<file path="config.mk">
export PLATFORM = asap7
export DESIGN_NAME = cg_enable_ctrl
export DESIGN_NICKNAME = d
export VERILOG_FILES = /design/src/rtl/cg_enable_ctrl.sv
export SDC_FILE = /design/constraint.sdc
export NUM_CORES = 1
export LEC_CHECK = 0
export BUFFER_PORTS_ARGS = -buffer_cell BUFx2_ASAP7_75t_R
export CORE_AREA = 1 1 8 8.2
export CORNER = WC
export DETAILED_ROUTE_END_ITERATION = 8
export DIE_AREA = 0 0 9 9.2
export MAX_ROUTING_LAYER = M5
export PLACE_DENSITY = 0.74
export SLEW_MARGIN = 20
export SYNTH_ARGS = -nofsm -noshare
export SYNTH_HDL_FRONTEND = slang
export SYNTH_SLANG_ARGS = --single-unit
</file>
<file path="constraint.sdc">
# times in ps, capacitances in fF
create_clock -name ck_in -period 650 [get_ports ck_in]
set_input_delay 97.5 -clock ck_in [delete_from_list [all_inputs] [get_ports ck_in]]
set_output_delay 97.5 -clock ck_in [all_outputs]
set_load 1 [all_outputs]
</file>
<file path="src/rtl/cg_enable_ctrl.sv">
// Clock-gating enable controller for one gated TCPA region.
// Runs on the ungated clock. It gates the region after a programmable idle period,
// ungates it on a wake request or on pending work, and counts gating events.
module cg_enable_ctrl #(
    parameter int CNT_W       = 8,
    parameter int WAKE_CYCLES = 2,
    parameter int EVT_W       = 16
) (
    input  logic             ck_in,
    input  logic             rst_n,
    input  logic             cg_en,
    input  logic [CNT_W-1:0] idle_thresh,
    input  logic             busy,
    input  logic             act_pending,
    input  logic             wake_req,
    output logic             wake_ack,
    input  logic             test,
    output logic             cg_enable,
    output logic             cg_test,
    output logic             gated,
    output logic [EVT_W-1:0] gate_evt_cnt
);

    typedef enum logic [1:0] {
        RUN   = 2'd0,
        GATED = 2'd1,
        WAKE  = 2'd2
    } state_e;

    localparam int WCW = (WAKE_CYCLES > 1) ? $clog2(WAKE_CYCLES) : 1;
    localparam logic [WCW-1:0] WAKE_LAST = WCW'(WAKE_CYCLES - 1);

    state_e           state_q, state_d;
    logic             cg_enable_q, cg_enable_d;
    logic             wake_ack_q, wake_ack_d;
    logic [CNT_W-1:0] idle_cnt_q, idle_cnt_d;
    logic [WCW-1:0]   wake_cnt_q, wake_cnt_d;
    logic [EVT_W-1:0] evt_cnt_q, evt_cnt_d;

    logic             idle;
    logic [CNT_W-1:0] thresh_m1;

    // Any wake source keeps idle low, so a threshold hit coinciding with a wake never gates.
    assign idle      = ~busy & ~act_pending & ~wake_req & cg_en & (idle_thresh != '0) & ~test;
    assign thresh_m1 = idle_thresh - CNT_W'(1);

    always_ff @(posedge ck_in or negedge rst_n) begin
        if (!rst_n) begin
            state_q     <= RUN;
            cg_enable_q <= 1'b1;
            wake_ack_q  <= 1'b0;
            idle_cnt_q  <= '0;
            wake_cnt_q  <= '0;
            evt_cnt_q   <= '0;
        end else begin
            state_q     <= state_d;
            cg_enable_q <= cg_enable_d;
            wake_ack_q  <= wake_ack_d;
            idle_cnt_q  <= idle_cnt_d;
            wake_cnt_q  <= wake_cnt_d;
            evt_cnt_q   <= evt_cnt_d;
        end
    end

    always_comb begin
        state_d     = state_q;
        cg_enable_d = cg_enable_q;
        idle_cnt_d  = idle_cnt_q;
        wake_cnt_d  = wake_cnt_q;
        evt_cnt_d   = evt_cnt_q;

        case (state_q)
            RUN: begin
                cg_enable_d = 1'b1;
                if (!idle) begin
                    idle_cnt_d = '0;
                end else if (idle_cnt_q == thresh_m1) begin
                    state_d     = GATED;
                    cg_enable_d = 1'b0;
                    idle_cnt_d  = '0;
                    if (evt_cnt_q != '1) begin
                        evt_cnt_d = evt_cnt_q + EVT_W'(1);
                    end
                end else begin
                    idle_cnt_d = idle_cnt_q + CNT_W'(1);
                end
            end
            GATED: begin
                // busy is stale while the region has no clock, so it plays no part here.
                if (wake_req | act_pending | ~cg_en | test) begin
                    state_d     = WAKE;
                    cg_enable_d = 1'b1;
                    wake_cnt_d  = '0;
                end
            end
            WAKE: begin
                cg_enable_d = 1'b1;
                wake_cnt_d  = wake_cnt_q + WCW'(1);
                if (wake_cnt_q == WAKE_LAST) begin
                    state_d    = RUN;
                    idle_cnt_d = '0;
                end
            end
            default: begin
                state_d     = RUN;
                cg_enable_d = 1'b1;
                idle_cnt_d  = '0;
            end
        endcase
    end

    // The ack is only raised once the region has been back in RUN with a stable clock.
    always_comb begin
        wake_ack_d = wake_ack_q;
        if (!wake_req) begin
            wake_ack_d = 1'b0;
        end else if (state_q == RUN) begin
            wake_ack_d = 1'b1;
        end
    end

    assign cg_enable    = cg_enable_q;
    assign wake_ack     = wake_ack_q;
    assign gated        = (state_q == GATED);
    assign cg_test      = test;
    assign gate_evt_cnt = evt_cnt_q;

endmodule

</file>
==> impl_metrics.ini <==
[critical_path]
worstPathBufferInverterCount = 0
cp.arrival_ps = 610
cp_data_required_time_ps = 693
critPathCaptureType = flop
start_kind = flop
cpMaxStageDelayCell = DFFASRHQNx1
critPathTopFamily = simple AND/OR/NAND/NOR gates
worst-path-max-fanout = 14
crit_type = reg -> reg
crit_chain = OR5x1 > OR5x2 > OR3x1 > OR3x2 > AND4x2 > XNOR2x1
cp_slowest_stage_delay_ps = 127

[clock_tree]
cts_hold_buffers = 0
clock_latency_ps = 75
cts_buffer_depth = 2
postCtsResizedCells = 0
cts_root_buffer = BUFx2
cts-buffers-inserted = 5
cts_tree = done
cts_setup_buffers = 0
htreeDepth = 2
path_clk_slew_ps = 42
cts_sinks = 29

[die]
io_pins = 35
fp-row-count = 26
die_x_um = 9
core_area_um2 = 48.90
die_area_um2 = 82.80
start_util = 0.5331
die_h_um = 9.200

[power]
switchingPower_w = 0.00002047
clkPwrFrac = 0.429
seq_power_share = 0.427
swShare = 0.2786
p_leak_nw = 345.6
pwr-share-comb = 0.144
p_int_w = 0.00005265
ir_worst_vdd_mv = 0.6338
p_per_area_nw_per_um2 = 2307

[outcome]
status = completed

[route]
drc = 0
drt_first_iter_violations = 31
routedWlPerCell_um = 1.447
ant_nets = 0
firstDrtPassIters = 2
wirelength_um = 424
viasPerCell = 5.713
vias = 1674

[synthesis]
synth_top_area_cell = DFFASRHQNx1
synth_cells = 174
ys_top_cells_by_area = DFFASRHQNx1, XNOR2x1, INVx1, XOR2x2, NOR2x1
ys_ff_latch = 29
synthDominantCellAreaShare = 0.4217
synth_area_um2 = 26.07
synth_area_per_cell_um2 = 0.1498
yosys_warnings = 1
yosysUniqueCellTypes = 33
yosysSeqAreaShare = 0.4217

[cells_and_area]
drive_gt1_frac = 0.3610
n_antenna_cell = 0
nets = 255
syn_to_final_growth_pct = 22.15
fillCellCount = 259
post-route-util = 0.6512

[global_route]
gr-total-overflow = 0
grt_pass1_vias = 1718
grt_max_degree = 30
grt_usage = 0.09062
grt_first_pass_wirelength_um = 743

[sta]
finalCritPeriodShare = 0.8722
fmax_mhz = 1764
min_period_ps = 566.9
rsz0062_at_grt = false
setup_ws_ps = 83.09
relSlewSlack = 0.3943
final-setup-viol-count = 0
worstMarginPinSlew_ps = 193.8
finClkSkew_ps = 6.932
hold_violations = 0
tns_ps = 0
slew_viol_final = 0

[worst_hold_path]
hold_path.class = in -> reg

[placement]
place_congestion = 0.5383
numPortBuffers = 34
dp_slack_ps = 87.77
dp_hpwl_um = 327

[flow_run]
maxCapViolations = 0
==> placed cells by master (no fill, tap or decap), types with 6 or more instances in the layout <==
cell type,Yosys,routed
BUFx2,2,40
XNOR2x1,14,14
XOR2x2,7,7
OAI21x1,6,6
AND3x2,8,8
NOR2x1,10,10
OR3x1,6,6
INVx1,27,27
AND2x2,8,8
DFFASRHQNx1,29,29
TIEHIx1,1,29
AND3x1,8,8
==> per-stage QoR <==
step	area (µm²)	total power (W)	hold WS, ps	instances
2_1_floorplan	27.29	0.00003940	54.66	202
4_1_cts	31.84	0.00007385	43.40	293
6_report	31.84	0.00007346	46.06	293
3_3_place_gp	31.00	0.00004282	91.35	285
5_1_grt	31.84	0.00007577	40.86	293
3_5_place_dp	31.00	0.00004289	91.34	285
==> worst paths after layout <==
| check | startpoint | end | slack (ps) | cells after the start |
|---|---|---|---|---|
| worst max register to register | gate_evt_cnt[1] | gate_evt_cnt[11] | 83 | 6 |
| worst min register to register | gate_evt_cnt[8] | gate_evt_cnt[8] | 89 | 1 |
| worst min-delay path | wake_req | wake_ack | 46 | 2 |
| worst max-delay path | gate_evt_cnt[1] | gate_evt_cnt[11] | 83 | 6 |
| min in group asynchronous | rst_n | gate_evt_cnt[9] | 49 | 1 |
| max in group asynchronous | rst_n | cg_enable | 504 | 1 |
==> synthesized netlist by cell type (all sizes together) <==
library cell  instances
AND2                  9
AND3                 16
AND4                  6
AND5                  2
AO21                  5
AO22                  1
AOI21                 2
AOI211                3
BUF                   3
DFFASRHQN            29
INV                  27
NAND2                 4
NAND3                 1
NOR2                 10
OA21                  5
OAI21                 6
OAI22                 1
OR2                   1
OR3                   7
OR4                   6
OR5                   5
TIEHI                 1
XNOR2                17
XOR2                  7
==> state kept, by name, indices dropped and copies added, names as in the netlist <==
name,cells
gate_evt_cnt,16
state_q,2
wake_cnt_q,1
cg_enable,1
idle_cnt_q,8
wake_ack,1
==> power by group through the flow <==
stage / Sequential [W] / Combinational (W) / Clock (W)
final: 0.0000313 / 0.0000106 / 0.0000315
after global routing: 0.0000314 / 0.0000113 / 0.0000331
after CTS: 0.0000314 / 0.0000106 / 0.0000319
after detailed placement: 0.0000323 / 0.0000105 / 0
after global placement: 0.0000323 / 0.0000105 / 0
after floorplan: 0.0000323 / 0.00000715 / 0
==> worst register-to-register path, stage by stage (launching register included) <==
cell         delay [ps]
DFFASRHQNx1         127
OR5x1                91
OR5x2               102
OR3x1                61
OR3x2                87
AND4x2               48
XNOR2x1              19
==> layout make-up <==
| type | instances | area, µm² | share of cell area |
|---|---|---|---|
| inverters | 27 | 1.181 | 0.03709 |
| tie cells | 29 | 1.268 | 0.03984 |
| well taps | 52 | 1.516 | 0.04762 |
| flip-flops and latches | 29 | 10.99 | 0.3452 |
| multi-input cells | 114 | 13.56 | 0.4258 |
| repair buffers | 34 | 2.479 | 0.07784 |
| clock buffers | 8 | 0.8456 | 0.02656 |
==> cells by family after synthesis <==
group / share of synthesized area
xor+xnor: 0.1555
other cells: 0.001678
compound gates: 0.1029
simple gates: 0.2617
flops: 0.4217
buf+inv: 0.05649
==> metal layers <==
metal	global-route usage	vias to the layer above	routed length, µm
M7	-	-	0
M3	0.1437	75	221
M4	0.02449	26	30
M5	0.02490	0	17
M1	-	669	-
M2	0.1462	904	154
M6	-	0	0
No activity file was read; power rests on OpenSTA's default activity.
